File: src/rtl/coded_nibble_serializer_if.sv
`default_nettype none
// ============================================================================
//  Module      : coded_nibble_serializer_if
//  Description : Bundle of the nibble-capture and serial-line signals of the
//                coded nibble serializer.
//                  S0..S3, ready  : encoded nibble and capture request
//                  tx             : serial line (idles high)
//                  busy           : frame in flight
//                  hold_full      : holding register occupied
//                  done           : last cycle of a frame's stop bit
//                  overrun        : sticky nibble-dropped flag
//                master drives the nibble side, slave is the serializer.
//  Revision    : 1.0 - initial release
// ============================================================================
interface coded_nibble_serializer_if;
    logic S0;
    logic S1;
    logic S2;
    logic S3;
    logic ready;
    logic tx;
    logic busy;
    logic hold_full;
    logic done;
    logic overrun;

    modport master (
        output S0, S1, S2, S3, ready,
        input  tx, busy, hold_full, done, overrun
    );

    modport slave (
        input  S0, S1, S2, S3, ready,
        output tx, busy, hold_full, done, overrun
    );
endinterface
`default_nettype wire

File: src/rtl/coded_nibble_serializer.sv
`default_nettype none
// ============================================================================
//  Module      : coded_nibble_serializer
//  Description : Sends an encoded nibble S0..S3 as a serial frame on tx:
//                start(0), S0, S1, S2, S3, [even parity], stop(1), each bit
//                held for BIT_CYCLES clocks. A one-entry holding register
//                accepts a second nibble while a frame is in flight; any
//                further nibble is dropped and flagged on the sticky overrun.
//  Ports       : clk       - system clock, rising edge
//                reset     - synchronous, active-high
//                bus       - coded_nibble_serializer_if.slave
//                            (S0..S3, ready in; tx, busy, hold_full,
//                             done, overrun out)
//  Parameters  : BIT_CYCLES - clocks per serial bit, 1..255
//  Macros      : CODSER_PARITY_EN - insert an even-parity bit before stop
//  Revision    : 1.0 - initial release
// ============================================================================
module coded_nibble_serializer #(
    parameter int BIT_CYCLES = 4
) (
    input  logic                      clk,
    input  logic                      reset,
    coded_nibble_serializer_if.slave  bus
);

    localparam int              TW         = (BIT_CYCLES > 1) ? $clog2(BIT_CYCLES) : 1;
    localparam logic [TW-1:0]   c_BIT_LAST = TW'(BIT_CYCLES - 1);

    localparam logic [2:0] c_IDLE   = 3'd0;
    localparam logic [2:0] c_START  = 3'd1;
    localparam logic [2:0] c_DATA   = 3'd2;
    localparam logic [2:0] c_STOP   = 3'd3;
`ifdef CODSER_PARITY_EN
    localparam logic [2:0] c_PARITY = 3'd4;
`endif

    logic [2:0]    state_q,     state_d;
    logic [TW-1:0] timer_q,     timer_d;
    logic [1:0]    idx_q,       idx_d;
    logic [3:0]    shift_q,     shift_d;
    logic [3:0]    hold_q,      hold_d;
    logic          hold_full_q, hold_full_d;
    logic          tx_q,        tx_d;
    logic          overrun_q,   overrun_d;

    logic [3:0]    w_nibble;
    logic          w_bit_end;
    logic          w_frame_end;

    assign w_nibble    = {bus.S3, bus.S2, bus.S1, bus.S0};
    assign w_bit_end   = (timer_q == c_BIT_LAST);
    assign w_frame_end = (state_q == c_STOP) && w_bit_end;

    always_comb begin
        state_d     = state_q;
        idx_d       = idx_q;
        shift_d     = shift_q;
        hold_d      = hold_q;
        hold_full_d = hold_full_q;
        tx_d        = tx_q;
        overrun_d   = overrun_q;

        // Timer restarts at every bit boundary and stays parked while idle,
        // so a frame started from IDLE always begins with timer = 0.
        timer_d = (state_q == c_IDLE || w_bit_end) ? '0 : timer_q + 1'b1;

        case (state_q)
            c_IDLE: begin
                tx_d = 1'b1;
                if (bus.ready) begin
                    shift_d = w_nibble;
                    state_d = c_START;
                    tx_d    = 1'b0;
                end
            end
            c_START: begin
                if (w_bit_end) begin
                    state_d = c_DATA;
                    idx_d   = 2'd0;
                    tx_d    = shift_q[0];
                end
            end
            c_DATA: begin
                if (w_bit_end) begin
                    if (idx_q == 2'd3) begin
`ifdef CODSER_PARITY_EN
                        state_d = c_PARITY;
                        tx_d    = ^shift_q;
`else
                        state_d = c_STOP;
                        tx_d    = 1'b1;
`endif
                    end else begin
                        idx_d = idx_q + 2'd1;
                        tx_d  = shift_q[idx_q + 2'd1];
                    end
                end
            end
`ifdef CODSER_PARITY_EN
            c_PARITY: begin
                if (w_bit_end) begin
                    state_d = c_STOP;
                    tx_d    = 1'b1;
                end
            end
`endif
            c_STOP: begin
                if (w_bit_end) begin
                    if (hold_full_q) begin
                        // Pending nibble goes out with no idle gap.
                        shift_d     = hold_q;
                        hold_full_d = 1'b0;
                        state_d     = c_START;
                        tx_d        = 1'b0;
                    end else if (bus.ready) begin
                        shift_d = w_nibble;
                        state_d = c_START;
                        tx_d    = 1'b0;
                    end else begin
                        state_d = c_IDLE;
                        tx_d    = 1'b1;
                    end
                end
            end
            default: begin
                state_d = c_IDLE;
                idx_d   = 2'd0;
                tx_d    = 1'b1;
            end
        endcase

        // Capture while a frame is in flight. On the end-of-frame edge the
        // hold is being emptied into the shift register, so a simultaneous
        // request refills it instead of overrunning; with an empty hold the
        // request was already loaded straight into the shift register above.
        if (bus.ready && state_q != c_IDLE) begin
            if (w_frame_end) begin
                if (hold_full_q) begin
                    hold_d      = w_nibble;
                    hold_full_d = 1'b1;
                end
            end else if (!hold_full_q) begin
                hold_d      = w_nibble;
                hold_full_d = 1'b1;
            end else begin
                overrun_d = 1'b1;
            end
        end
    end

    always_ff @(posedge clk) begin
        if (reset) begin
            state_q     <= c_IDLE;
            timer_q     <= '0;
            idx_q       <= 2'd0;
            shift_q     <= 4'd0;
            hold_q      <= 4'd0;
            hold_full_q <= 1'b0;
            tx_q        <= 1'b1;
            overrun_q   <= 1'b0;
        end else begin
            state_q     <= state_d;
            timer_q     <= timer_d;
            idx_q       <= idx_d;
            shift_q     <= shift_d;
            hold_q      <= hold_d;
            hold_full_q <= hold_full_d;
            tx_q        <= tx_d;
            overrun_q   <= overrun_d;
        end
    end

    assign bus.tx        = tx_q;
    assign bus.busy      = (state_q != c_IDLE);
    assign bus.hold_full = hold_full_q;
    assign bus.done      = w_frame_end;
    assign bus.overrun   = overrun_q;

endmodule
`default_nettype wire
File: src/flat_wrapper.sv
// flat-port wrapper written by rule: the top's interface ports become plain ports
module coded_nibble_serializer_flat 
#(
    parameter int BIT_CYCLES = 4
)
  (clk, reset, bus_S0, bus_S1, bus_S2, bus_S3, bus_ready, bus_tx, bus_busy, bus_hold_full, bus_done, bus_overrun);
  coded_nibble_serializer_if bus_i ();
  input  logic clk;
  input  logic reset;
  input wire logic [$bits(bus_i.S0)-1:0] bus_S0;
  input wire logic [$bits(bus_i.S1)-1:0] bus_S1;
  input wire logic [$bits(bus_i.S2)-1:0] bus_S2;
  input wire logic [$bits(bus_i.S3)-1:0] bus_S3;
  input wire logic [$bits(bus_i.ready)-1:0] bus_ready;
  output wire logic [$bits(bus_i.tx)-1:0] bus_tx;
  output wire logic [$bits(bus_i.busy)-1:0] bus_busy;
  output wire logic [$bits(bus_i.hold_full)-1:0] bus_hold_full;
  output wire logic [$bits(bus_i.done)-1:0] bus_done;
  output wire logic [$bits(bus_i.overrun)-1:0] bus_overrun;
  assign bus_i.S0 = bus_S0;
  assign bus_i.S1 = bus_S1;
  assign bus_i.S2 = bus_S2;
  assign bus_i.S3 = bus_S3;
  assign bus_i.ready = bus_ready;
  assign bus_tx = bus_i.tx;
  assign bus_busy = bus_i.busy;
  assign bus_hold_full = bus_i.hold_full;
  assign bus_done = bus_i.done;
  assign bus_overrun = bus_i.overrun;
  coded_nibble_serializer #(.BIT_CYCLES(BIT_CYCLES)) u_core (.clk(clk), .reset(reset), .bus(bus_i));
endmodule
File: config.mk
export PLATFORM = asap7
export DESIGN_NAME = coded_nibble_serializer_flat
export DESIGN_NICKNAME = d
export VERILOG_FILES = /design/src/rtl/coded_nibble_serializer_if.sv /design/src/rtl/coded_nibble_serializer.sv /design/src/flat_wrapper.sv
export SDC_FILE = /design/constraint.sdc
export NUM_CORES = 1
export LEC_CHECK = 0
export BUFFER_PORTS_ARGS = -buffer_cell BUFx4_ASAP7_75t_R
export CAP_MARGIN = 30
export CORE_MARGIN = 1.2
export CORE_UTILIZATION = 40
export CORNER = TC
export DETAILED_ROUTE_END_ITERATION = 6
export SETUP_SLACK_MARGIN = 40.0
export SLEW_MARGIN = 20
export SYNTH_ARGS = -nofsm -noshare
export SYNTH_HDL_FRONTEND = slang
export SYNTH_SLANG_ARGS = --single-unit
File: constraint.sdc
# times in ps, capacitances in fF
create_clock -name clk -period 230 [get_ports clk]
set_input_delay 11.5 -clock clk [delete_from_list [all_inputs] [get_ports clk]]
set_output_delay 11.5 -clock clk [all_outputs]
set_load 2 [all_outputs]
== Yosys cells after proc, flatten, opt, wreduce, memory -nomap -nowiden ==
Cells that the tools add are included.

* $add $sub $neg: 2
* Multipliers: 0
* Div/mod/pow operators: 0
* $lt $le $gt $ge: 1
* Eq/ne operators: 13
* Shift operators: 0
* Mux-type cells: 34
* Bitwise operators: 2
* Reduce and logical (&&, ||, !) cells: 14

{| class="wikitable"
|+ Operators with widths
! operator !! number
|-
| two-way mux 4 bit || 6
|-
| two-way mux 3 bit || 6
|-
| two-way mux 1 bit || 14
|-
| one-hot mux 3 bit (4 select lines) || 1
|-
| inequality test 2 x 1 -> 1 bit, second input constant || 5
|-
| AND reduction 3 bit || 3
|-
| one-hot mux 4 bit (2 select lines) || 1
|-
| equality test 3 x 2 -> 1 bit, second input constant || 2
|-
| two-way mux 2 bit || 3
|-
| inequality test 2 bit, second input constant || 3
|-
| one-hot mux 2 bit (3 select lines) || 1
|-
| AND reduction 5 bit || 1
|-
| adder 2 x 1 -> 2 bit, second input constant || 2
|-
| equality test 2 bit, second input constant || 2
|-
| one-hot mux 1 bit (4 select lines) || 1
|-
| AND reduction 4 bit || 1
|-
| OR reduction 2 bit || 2
|-
| equality test 3 x 1 -> 1 bit, second input constant || 1
|-
| logical NOT 3 bit || 1
|-
| < comparator 2 x 3 -> 1 bit, second input constant || 1
|-
| nonzero test 3 bit || 1
|-
| binary-select mux 1 bit (select 2 bit) || 1
|-
| logical AND 1 bit || 2
|-
| NOT 1 bit || 2
|-
| other kinds (3) || 3
|}

* Bits in registers: 18
* Bits in latches: 0
* Bits in writable memories: 0
* Memory bits (read-only): 0
* Input bits: 7
* Output and inout port bits: 5
* Word-level logic and storage cells: 74
* Memories kept: 0

== Depth between registers and ports, before layout ==
Gate-level depths: netlist (run 1).

* Depth after elaboration: 6
* Depth in mapped cells: 6
* Mapped depth without buffers: 4

== Worst setup path before layout (run 1) ==
Ideal clock, no wire load.

* Path type: reg2reg
* Start: register u_core.timer_q[1]
* End: register u_core.shift_q[0]
* Library setup time: 6.8 ps
* Arrival time: 231.4 ps
* Data required time: 223.2 ps
* Path slack: -8.1 ps
* Cell stages (with the launch flop): 6
* Path buffers: 1
* Period minus slack after synthesis: 238.1 ps
* Cells stage by stage: DFFHQNx1 > NOR3x2 > OA211x2 > BUFx6f > OR3x1 > OA211x2

* Word-level cells in the longest chain between the ends: 3

{| class="wikitable"
|+ RTL lines
! what !! line !! RTL
|-
| start: declaration || coded_nibble_serializer.sv:38 || <nowiki>logic [TW-1:0] timer_q, timer_d;</nowiki>
|-
| start signal: assignment || coded_nibble_serializer.sv:163 || <nowiki>timer_q <= timer_d;</nowiki>
|-
| equality test 2 bit || coded_nibble_serializer.sv:51 || <nowiki>assign w_bit_end = (timer_q == c_BIT_LAST);</nowiki>
|-
| inequality test 2 x 1 -> 1 bit (no line) || n/a ||
|-
| AND reduction 2 bit (no line) || n/a ||
|-
| end signal: assignment || coded_nibble_serializer.sv:165 || <nowiki>shift_q <= shift_d;</nowiki>
|-
| end: declaration || coded_nibble_serializer.sv:40 || <nowiki>logic [3:0] shift_q, shift_d;</nowiki>
|}

Every way passes these cells.
A chain may end at the register's enable or synchronous reset.

== Worst setup path after layout (run 1) ==
* Start: register u_core.state_q[0]
* End: register u_core.state_q[0]

* Word-level cells in the longest chain between the ends: 3
* Elaborated cells on any way between the ends: 11
* Those cells by class: eq/ne (8); mux (1); reduce/logical (2)

{| class="wikitable"
|+ RTL lines
! what !! line !! RTL
|-
| start: declaration || coded_nibble_serializer.sv:37 || <nowiki>logic [2:0] state_q, state_d;</nowiki>
|-
| start signal: assignment || coded_nibble_serializer.sv:153 || <nowiki>state_q <= c_IDLE;</nowiki>
|-
| start signal: assignment || coded_nibble_serializer.sv:162 || <nowiki>state_q <= state_d;</nowiki>
|-
| equality test 3 x 2 -> 1 bit, or another cell as far along || coded_nibble_serializer.sv:67 || <nowiki>case (state_q)</nowiki>
|-
| inequality test 2 x 1 -> 1 bit (no line) / inequality test 2 bit (equally long branches) || n/a ||
|-
| AND reduction 5 bit (no line) || n/a ||
|}

Parallel ways exist; a longest one is shown, timed or not.

==> results.rst, run 1 <==
.. list-table::
   :header-rows: 1

   * - Metric
     - Value
   * - Status
     - complete, no violations
   * - Final hold slack
     - about 3 ps
   * - Non-Filler Instances
     - 189
   * - Req. time, crit path
     - roughly 280 ps
   * - Initial standard-cell utilization of the core
     - 0.4354
   * - Net count reported at finish
     - 155
   * - Routed M2 length
     - between 100 and 150 um
   * - Portion of the post-synthesis area used by sequential elements
     - 0.3350
   * - Layout Utilization
     - 0.5852
   * - Placed Area
     - 17.64 um^2
   * - TritonCTS clock tree
     - done
   * - Number of routed nets with antenna violations
     - 0
   * - Area growth, synth to finish
     - 34.38%
   * - Least setup slack across all paths after layout
     - approximately 5.6 ps
   * - Post-synthesis cell count
     - roughly 110
   * - Top cell type by total area after synthesis
     - DFFHQNx1_ASAP7_75t_R
   * - Die width
     - 8.482 um
   * - Total Routing Usage GR
     - 0.05458
   * - Largest fanout on the critical path
     - 5
   * - CTS Buffer Depth
     - 2
   * - Clock root buffer
     - BUFx2_ASAP7_75t_R
   * - Wire length on M3
     - 140 um
   * - Maximum number of pins on one net before global-route repair
     - 11
   * - Synthesized Nets
     - 120
   * - Min-delay worst type
     - primary input to flip-flop
   * - Drt first pass iters
     - 2
   * - Post-Syn Area per Cell
     - roughly 0.13 um^2
   * - Port Buf Inserts
     - 11
   * - Clock slew at reported path FFs
     - 30 ps
   * - Unrepaired setup endpoints after global routing
     - true
   * - DPL Wire Length
     - 211 um
   * - Highest-delay cell along the critical path
     - DFFHQNx1_ASAP7_75t_R
   * - Synthesized area
     - 14.80 um^2
   * - H-tree depth reported by CTS
     - 1
   * - Routed vias
     - 1153
   * - Detailed-route wire length
     - between 200 and 300 um
   * - Filler cell count in the final layout
     - 183
   * - Relative max-transition margin
     - 0.8123
   * - Commonest non-fill, non-tap cell in the layout
     - DFFHQNx1_ASAP7_75t_R
   * - Final worst-path cycle share
     - 0.9757
   * - Area of the die
     - 71.94 um^2
   * - Initial drt markers
     - 17
   * - Vias in the first global route
     - 1113
   * - Ratio of cells with drive above 1 in the final layout
     - 0.4830
   * - Amount of wire on M4 after detailed routing
     - around 24 um
   * - DRC
     - 0
   * - Cell Chain, Critical Path
     - BUFx6f > OR3x1 > OR3x1 > OA211x2 > OA21x2
   * - Top area cells in the synthesized netlist
     - DFFHQNx1_ASAP7_75t_R (33%), NAND2x1_ASAP7_75t_R (5.9%), AOI221x1_ASAP7_75t_R (5.5%)
   * - Number of warnings printed during yosys synthesis
     - 1
   * - Crit end category
     - flip-flop
   * - Worst setup SP type
     - flip-flop
   * - Clock latency of the later-clocked register in the worst-skew pair
     - 45 ps
   * - Peak Freq
     - 4.456 GHz
   * - Max-cap violations
     - 0
   * - Fin area
     - 19.89 um^2
   * - Final worst clock skew
     - roughly 3.2 ps
   * - Worst-margin pin slew
     - 60.08 ps
   * - Overall power consumption
     - 0.1793 mW
   * - Cell Count Post-Placement
     - 169
   * - Finish-stage setup viols
     - 0
   * - Commonest cells after routing, fill and taps aside
     - DFFHQNx1_ASAP7_75t_R (16), BUFx3_ASAP7_75t_R (14), BUFx6f_ASAP7_75t_R (10)
   * - Final weighted congestion in routability-driven placement
     - 0.4792
   * - Average via count per standard cell
     - 6.101
   * - Top cell type's share of synthesized area
     - 0.3350
   * - Number of storage elements in the synthesis netlist
     - 17
   * - Area of the core region
     - 33.99 um^2
   * - Count of unique library cells instantiated by Yosys
     - 25
   * - Setup TNS Final
     - 0 ps
   * - Hold Vio Cnt, Final
     - 0
   * - FP Rows
     - 21
   * - Delay contributed by the slowest stage of the critical path
     - 75 ps
   * - Final slew viol count
     - 0
   * - Worst IR Drop VDD
     - 2.645 mV
   * - Final worst path period need
     - ~220 ps
   * - Cts bufs inserted
     - 3
   * - Antenna cells
     - 0
   * - Cell area power density
     - between 9000 and 10000 mW/mm^2
   * - Leakage power total
     - ~20 nW
   * - Global-route wire length before repair
     - around 490 um
   * - DIE HEIGHT
     - 8.482 um
   * - Gr ovfl total
     - 0
   * - Sinks on the clock net
     - 17
   * - WL/cell
     - approximately 1.5 um
   * - I/O pin count
     - 12
   * - Top cell by count, worst path
     - OR3x1_ASAP7_75t_R
   * - Dpl ws
     - 6.570 ps
   * - Type of the setup path with the least slack
     - flip-flop to flip-flop
   * - CP Data Arrival Time
     - approximately 270 ps
-- report_power, final --
group | internal [mW] | leakage, nW | switching, mW
clock | 0.0178 | 0.273 | 0.0281
combinational | 0.0202 | 15.7 | 0.0180
sequential | 0.0918 | 3.83 | 0.00348
total | 0.130 | 19.8 | 0.0496
-- logic make-up after synthesis --
| family | synth area share |
|---|---|
| xor+xnor | 0.02167 |
| buf+inv | 0.08867 |
| compound gates | 0.2650 |
| simple gates | 0.2808 |
| flops | 0.3350 |
| fa+ha+maj | 0.008867 |
-- registers in the layout (all words and copies together) (netlist names) --
signal,flops
u_core.bus.hold_full,1
u_core.bus.overrun,1
u_core.bus.tx,1
u_core.hold_q,4
u_core.idx_q,2
u_core.shift_q,4
u_core.state_q,2
u_core.timer_q,2
-- timing repair --
item,in CTS,in global routing
pin swaps,11,5
setup endpoints to repair,16,17
gates resized for setup,10,5
hold buffers,5,0
setup buffers,9,2
endpoints found under the hold margin,7,0
-- layout make-up --
| cell class | count | area (um^2) | area share |
|---|---|---|---|
| clock buffers | 4 | 0.2916 | 0.01466 |
| inverters | 11 | 0.5249 | 0.02639 |
| multi-input cells | 77 | 8.908 | 0.4479 |
| flip-flops and latches | 17 | 4.972 | 0.2500 |
| well taps | 42 | 1.225 | 0.06158 |
| repair buffers | 38 | 3.966 | 0.1994 |
-- Yosys cell counts --
master and count:
OR3x1_ASAP7_75t_R 5, AND2x2_ASAP7_75t_R 4, NOR3x2_ASAP7_75t_R 1, OA211x2_ASAP7_75t_R 6
BUFx3_ASAP7_75t_R 3, MAJx2_ASAP7_75t_R 1, INVx1_ASAP7_75t_R 10, AOI221x1_ASAP7_75t_R 4
AND5x1_ASAP7_75t_R 1, AO21x1_ASAP7_75t_R 9, OR4x1_ASAP7_75t_R 3, AOI21x1_ASAP7_75t_R 5
AOI211x1_ASAP7_75t_R 1, BUFx2_ASAP7_75t_R 2, XNOR2x2_ASAP7_75t_R 2, BUFx6f_ASAP7_75t_R 2
AND3x1_ASAP7_75t_R 5, NOR3x1_ASAP7_75t_R 4, OA21x2_ASAP7_75t_R 7, NAND2x1_ASAP7_75t_R 10
BUFx4f_ASAP7_75t_R 1, DFFHQNx1_ASAP7_75t_R 17, NOR2x1_ASAP7_75t_R 8, INVx2_ASAP7_75t_R 1
OA33x2_ASAP7_75t_R 1
-- worst paths after layout --
path,cells past startpoint,to,slack [ps],start
min,3,u_core.bus.overrun$_SDFFE_PP0P_,3,reset
max reg2reg,5,u_core.state_q[0]$_SDFFE_PP0P_,6,u_core.state_q[0]$_SDFFE_PP0P_
min reg2reg,1,u_core.bus.overrun$_SDFFE_PP0P_,54,u_core.bus.overrun$_SDFFE_PP0P_
max,5,u_core.state_q[0]$_SDFFE_PP0P_,6,u_core.state_q[0]$_SDFFE_PP0P_
-- critical path, delay by kind of cell, from the launching register on --
| family | cells | cell delay, ps |
|---|---|---|
| AND/OR/NAND/NOR | 2 | 61 |
| AO/OA/AOI/OAI | 2 | 56 |
| flip-flops | 1 | 75 |
| buffers and inverters | 1 | 33 |
-- layer usage --
metal / up-vias / global-route usage / share of wire
M1: 461 / - / -
M6: 0 / 0 / 0
M5: 0 / 0.02037 / 0.027
M4: 9 / 0.01834 / 0.082
M3: 48 / 0.1040 / 0.48
M2: 635 / 0.1244 / 0.41
M7: - / 0 / 0
Note: power is estimated with default switching activity, not from simulation.
==> run 2: changes to the inputs <==
--- a/config.mk
+++ b/config.mk
@@ -11,6 +11,7 @@
 export CORE_UTILIZATION = 40
 export CORNER = TC
 export DETAILED_ROUTE_END_ITERATION = 6
+export HOLD_SLACK_MARGIN = 5.0
 export SETUP_SLACK_MARGIN = 40.0
 export SLEW_MARGIN = 20
 export SYNTH_ARGS = -nofsm -noshare
==> run 2 against run 1 <==
  * Combinational power is 2% higher
  * Worst setup slack lost 0.096 ps
  * First-iteration DRC count down 35%
  * Die area unchanged
  * Sequential share of layout area shrank 0.18 points
  * Register-to-register slack about the same
  * Sequential cell count did not move
  * Maximum frequency barely moved
  * Via count decreased by 1.4%
  * Worst hold slack better by 13 ps
  * Largest cell class unchanged
  * Largest power group unchanged
  * Highest routed layer unchanged
==> results.rst, run 2 (same netlist as run 1, synthesis figures left out) <==
.. list-table::
   :header-rows: 1

   * - Metric
     - Value
   * - Status
     - complete, no violations
   * - Req. time, crit path
     - about 280 ps
   * - DRC
     - 0
   * - Cell area power density
     - about 9000 mW/mm^2
   * - Setup TNS Final
     - 0 ps
   * - Clock slew at reported path FFs
     - 30 ps
   * - Delay contributed by the slowest stage of the critical path
     - about 75 ps
   * - Non-Filler Instances
     - 191
   * - WL/cell
     - approximately 1.6 um
   * - Fin area
     - 20.03 um^2
   * - Maximum number of pins on one net before global-route repair
     - 11
   * - Worst IR Drop VDD
     - 2.655 mV
   * - Initial drt markers
     - 11
   * - DIE HEIGHT
     - 8.482 um
   * - Top Family by Delay on Critical Path
     - flip-flops
   * - Commonest non-fill, non-tap cell in the layout
     - DFFHQNx1_ASAP7_75t_R
   * - Placed Area
     - between 15 and 20 um^2
   * - Top cell by count, worst path
     - OR3x1_ASAP7_75t_R
   * - Final slew viol count
     - 0
   * - Highest-delay cell along the critical path
     - DFFHQNx1_ASAP7_75t_R
   * - Die width
     - 8.482 um
   * - Final worst clock skew
     - 3.131 ps
   * - Antenna cells
     - 0
   * - Total Routing Usage GR
     - 0.05572
   * - CTS Buffer Depth
     - 2
   * - Area growth, synth to finish
     - 35.37%
   * - I/O pin count
     - 12
   * - TritonCTS clock tree
     - done
   * - Worst setup SP type
     - flip-flop
   * - Port Buf Inserts
     - 11
   * - Area of the core region
     - 33.99 um^2
   * - Worst-margin pin slew
     - 59.40 ps
   * - Drt first pass iters
     - 3
   * - Leakage power total
     - 19.98 nW
   * - Hold Vio Cnt, Final
     - 0
   * - Total buffers and inverters traversed by the critical path
     - 1
   * - Crit end category
     - flip-flop
   * - Initial standard-cell utilization of the core
     - 0.4354
   * - Global-route wire length before repair
     - 497 um
   * - H-tree depth reported by CTS
     - 1
   * - Area of the die
     - roughly 70 um^2
   * - Ratio of cells with drive above 1 in the final layout
     - 0.4899
   * - Cell Chain, Critical Path
     - BUFx6f > OR3x1 > OR3x1 > OA211x2 > OA21x2
   * - Sinks on the clock net
     - 17
   * - Peak Freq
     - about 4.5 GHz
   * - Largest fanout on the critical path
     - 5
   * - DPL Wire Length
     - 211 um
   * - Average via count per standard cell
     - 5.953
   * - Relative max-transition margin
     - 0.8144
   * - Finish-stage setup viols
     - 0
   * - Cell Count Post-Placement
     - 169
   * - Final worst path period need
     - 224.5 ps
   * - Cts bufs inserted
     - 3
   * - FP Rows
     - 21
   * - Unrepaired setup endpoints after global routing
     - true
   * - Clock latency of the later-clocked register in the worst-skew pair
     - 45 ps
   * - Type of the setup path with the least slack
     - flip-flop to flip-flop
   * - Routed vias
     - 1137
   * - Vias in the first global route
     - 1123
   * - Number of routed nets with antenna violations
     - 0
   * - Commonest cells after routing, fill and taps aside
     - DFFHQNx1_ASAP7_75t_R (16), BUFx3_ASAP7_75t_R (14), BUFx2_ASAP7_75t_R (11)
   * - Final weighted congestion in routability-driven placement
     - 0.4792
   * - Detailed-route wire length
     - 297 um
   * - Registers with the most flip-flops
     - u_core.hold_q (4), u_core.shift_q (4)
   * - Clock root buffer
     - BUFx2_ASAP7_75t_R
   * - Min-delay worst type
     - primary input to flip-flop
   * - Net count reported at finish
     - around 160
   * - Max-cap violations
     - 0
   * - Final worst-path cycle share
     - 0.9761
   * - Gr ovfl total
     - 0
   * - CP Data Arrival Time
     - 271 ps
==> run 2: cell types whose count changed in the layout (fill, tap and decap cells not counted), sizes merged <==
cell and change:
BUF +2
==> run 2: layer usage <==
metal / track usage / routed length [um] / share of wire
M5: 0.02037 / 8 / 0.027
M4: 0.01775 / 20 / 0.067
M6: 0 / 0 / 0
M7: 0 / 0 / 0
M3: 0.1072 / 143 / 0.48
M2: 0.1270 / 124 / 0.42
==> run 2: where the power goes <==
group / total (mW) / leakage, nW / switching [mW] / internal, mW
Combinational: 0.0389 / 15.9 / 0.0183 / 0.0206
Sequential: 0.0952 / 3.83 / 0.00347 / 0.0918
Clock: 0.0455 / 0.273 / 0.0277 / 0.0178
Total: 0.180 / 20.0 / 0.0495 / 0.130
==> run 2: through the flow <==
stage / setup slack [ps] / total power, mW / hold slack [ps] / utilization
after floorplan: 4.952 / 0.1244 / 24.56 / -
after global placement: 7.766 / 0.1320 / 41.70 / 0.5191
after detailed placement: 6.570 / 0.1321 / 41.80 / 0.5191
after CTS: 2.635 / 0.1800 / 14.59 / 0.5766
after global routing: 1.130 / 0.1850 / 14.65 / 0.5894
final: 5.487 / 0.1797 / 15.71 / 0.5894
==> run 2: path summary, 6_finish.rpt <==
kind,start,to,slack (ps),cells past startpoint
setup / recovery,u_core.state_q[0]$_SDFFE_PP0P_,u_core.state_q[0]$_SDFFE_PP0P_,5,5
hold / removal,bus_S1,u_core.hold_q[1]$_SDFFE_PP0P_,16,4
setup reg to reg,u_core.state_q[0]$_SDFFE_PP0P_,u_core.state_q[0]$_SDFFE_PP0P_,5,5
hold reg to reg,u_core.bus.overrun$_SDFFE_PP0P_,u_core.bus.overrun$_SDFFE_PP0P_,53,1
==> run 2: layout make-up <==
class / instances / area (um^2)
Inverter: 11 / 0.5249
Fill cell: 181 / 13.95
Multi-Input combinational cell: 77 / 8.908
Tap cell: 42 / 1.225
Timing Repair Buffer: 40 / 4.112
Clock buffer: 4 / 0.2916
Sequential cell: 17 / 4.972
==> run 2: timing repair <==
| item | 4_1_cts | 5_1_grt |
|---|---|---|
| gates resized for setup | 10 | 5 |
| pin swaps | 11 | 5 |
| setup buffers | 9 | 2 |
| hold buffers | 7 | 0 |
| setup endpoints to repair | 16 | 17 |
| hold endpoints to repair | 8 | 0 |
==> run 2: tightest hold or removal path: cells and delay by family <==
kind                   cells  cell delay, ps
buffers and inverters      2              39
AOI/OAI and AO/OA          1              14
and+or+nand+nor            1              11
==> run 3: changes to the inputs <==
==> constraint.sdc (replaced) <==
# times in ps, capacitances in fF
create_clock -name clk -period 260 [get_ports clk]
set_input_delay 13 -clock clk [delete_from_list [all_inputs] [get_ports clk]]
set_output_delay 13 -clock clk [all_outputs]
set_load 2 [all_outputs]
==> run 3 against run 2 <==
  * Core utilization fell by 2.6 points
  * Combinational power fell by 22%
  * Power fell by 14%
  * First-iteration DRC count rose to 2.8 times the previous value
  * Largest power group unchanged
  * Sequential share of layout area rose by 1.2 points
==> results.rst, run 3 (same netlist as run 1, synthesis figures left out) <==
.. list-table::
   :header-rows: 1

   * - Metric
     - Value
   * - Average via count per standard cell
     - 6.011
   * - Gr ovfl total
     - 0
   * - Vias in the first global route
     - approximately 1100
   * - Hold Vio Cnt, Final
     - 0
   * - WL/cell
     - 1.460 um
   * - Final worst path period need
     - 225.4 ps
   * - Antenna cells
     - 0
   * - Initial drt markers
     - 31
   * - Net count reported at finish
     - ~160
   * - DPL Wire Length
     - 197.8 um
   * - Relative max-transition margin
     - 0.8123
   * - Port Buf Inserts
     - 11
   * - Clock root buffer
     - BUFx2_ASAP7_75t_R
   * - Top routing layer used
     - M5
   * - Unrepaired setup endpoints after global routing
     - true
   * - Initial standard-cell utilization of the core
     - 0.4354
   * - Amount of wire on M4 after detailed routing
     - 27 um
   * - Sinks on the clock net
     - 17
   * - Final slew viol count
     - 0
   * - Clock latency of the later-clocked register in the worst-skew pair
     - 45 ps
   * - Drt first pass iters
     - 2
   * - CP Data Arrival Time
     - roughly 260 ps
   * - Placed Area
     - 16.91 um^2
   * - Area growth, synth to finish
     - 29.46%
   * - Detailed-route wire length
     - about 280 um
   * - I/O pin count
     - 12
   * - Req. time, crit path
     - approximately 290 ps
   * - Highest-delay cell along the critical path
     - DFFHQNx1_ASAP7_75t_R
   * - Part of the power in registers
     - 0.544
   * - Max-cap violations
     - 0
   * - H-tree depth reported by CTS
     - 1
   * - Largest fanout on the critical path
     - 6
   * - Routed vias
     - 1136
   * - Clock power frac
     - 0.262
   * - Setup TNS Final
     - 0 ps
   * - Crit end category
     - flip-flop
   * - Die width
     - 8.482 um
   * - Area of the die
     - 71.94 um^2
   * - Cell area power density
     - 8111 mW/mm^2
   * - Status
     - complete, no violations
   * - Internal power consumption
     - about 0.11 mW
   * - Leakage power total
     - 18.24 nW
   * - Number of routed nets with antenna violations
     - 0
   * - Cts bufs inserted
     - 3
   * - Final weighted congestion in routability-driven placement
     - 0.4793
   * - Final worst clock skew
     - 3.246 ps
   * - Worst setup SP type
     - flip-flop
   * - Worst IR Drop VDD
     - 2.094 mV
   * - Maximum number of pins on one net before global-route repair
     - 11
   * - Wire length on M3
     - 131 um
   * - CTS Buffer Depth
     - 2
   * - DIE HEIGHT
     - 8.482 um
   * - Registers with the most flip-flops
     - u_core.hold_q (4), u_core.shift_q (4)
   * - Area of the core region
     - around 34 um^2
   * - Worst-margin pin slew
     - 60.05 ps
   * - Peak Freq
     - 4.436 GHz
   * - Finish-stage setup viols
     - 0
   * - Commonest non-fill, non-tap cell in the layout
     - BUFx3_ASAP7_75t_R
   * - FP Rows
     - 21
   * - Min-delay worst type
     - primary input to flip-flop
   * - Final worst-path cycle share
     - 0.8670
   * - DRC
     - 0
   * - Total Routing Usage GR
     - 0.05437
   * - Net Sw Frac
     - 0.2768
   * - Ratio of cells with drive above 1 in the final layout
     - 0.4762
   * - Filler cell count in the final layout
     - about 200
   * - Net switching power figure
     - 0.04302 mW
   * - Cell Chain, Critical Path
     - BUFx3 > OR4x1 > AO21x1 > AO21x2 > AOI221x1
   * - Share of power burned in combinational logic
     - 0.194
   * - Type of the setup path with the least slack
     - flip-flop to flip-flop
   * - Commonest cells after routing, fill and taps aside
     - BUFx3_ASAP7_75t_R (16), DFFHQNx1_ASAP7_75t_R (15), BUFx2_ASAP7_75t_R (13)
   * - TritonCTS clock tree
     - done
   * - Clock slew at reported path FFs
     - ~31 ps
   * - Routed M2 length
     - 110 um
   * - Delay contributed by the slowest stage of the critical path
     - a little under 70 ps
   * - Fin area
     - 19.16 um^2
   * - Global-route wire length before repair
     - 492 um
-- run 3: through the flow --
step	worst slack [ps]	util	hold slack (ps)	power, mW	instances
after global placement	27.31	0.4976	42.61	0.1146	163
after detailed placement	22.32	0.4976	43.35	0.1146	163
after CTS	36.95	0.5534	16.11	0.1557	185
after floorplan	34.86	-	26.06	0.1091	113
final	34.57	0.5637	16.05	0.1554	189
after global routing	26.74	0.5637	15.34	0.1608	189
-- run 3: cell type report --
cell class | count | area, um^2 | share of cell area
tap | 42 | 1.225 | 0.06393
sequential | 17 | 4.986 | 0.2603
timing repair buffer | 38 | 3.470 | 0.1811
clock buffer | 4 | 0.2916 | 0.01522
multi-input combinational | 77 | 8.675 | 0.4528
inverter | 11 | 0.5103 | 0.02664
-- run 3: metal layers --
metal  vias up  GRT usage
M1         462          -
M3          58    0.09991
M7           -          0
M6           0          0
M4           9    0.01893
M2         607     0.1301
M5           0    0.01728
-- run 3: what timing repair did --
| action | in CTS | in global routing |
|---|---|---|
| pin swaps | 6 | 5 |
| resized for setup | 3 | 0 |
| hold buffers | 9 | 0 |
| endpoints found under the hold margin | 8 | 0 |
| setup buffers | 9 | 4 |
| setup endpoints to repair | 12 | 13 |
-- run 3: power groups by stage --
stage               logic, mW  registers, mW  clock network (mW)
CTS                    0.0303         0.0845              0.0409
floorplan              0.0222         0.0869                   0
global placement       0.0265         0.0881                   0
detailed placement     0.0265         0.0881                   0
finish                 0.0302         0.0845              0.0407
global route           0.0320         0.0847              0.0441
-- run 3: worst max-delay path, delay by kind of cell (launching register included) --
family          cells  cell delay (ps)
flops               1               68
compound gates      3               77
buf+inv             1               32
simple gates        1               34
-- run 3: final timing paths --
kind / slack (ps) / end / from / depth (start not counted)
worst max-delay path: 35 / u_core.hold_q[1]$_SDFFE_PP0P_ / u_core.timer_q[0]$_SDFF_PP0_ / 5
worst min-delay path: 16 / u_core.bus.overrun$_SDFFE_PP0P_ / reset / 4
worst max register to register: 35 / u_core.hold_q[1]$_SDFFE_PP0P_ / u_core.timer_q[0]$_SDFF_PP0_ / 5
worst min register to register: 64 / u_core.hold_q[1]$_SDFFE_PP0P_ / u_core.hold_q[1]$_SDFFE_PP0P_ / 1
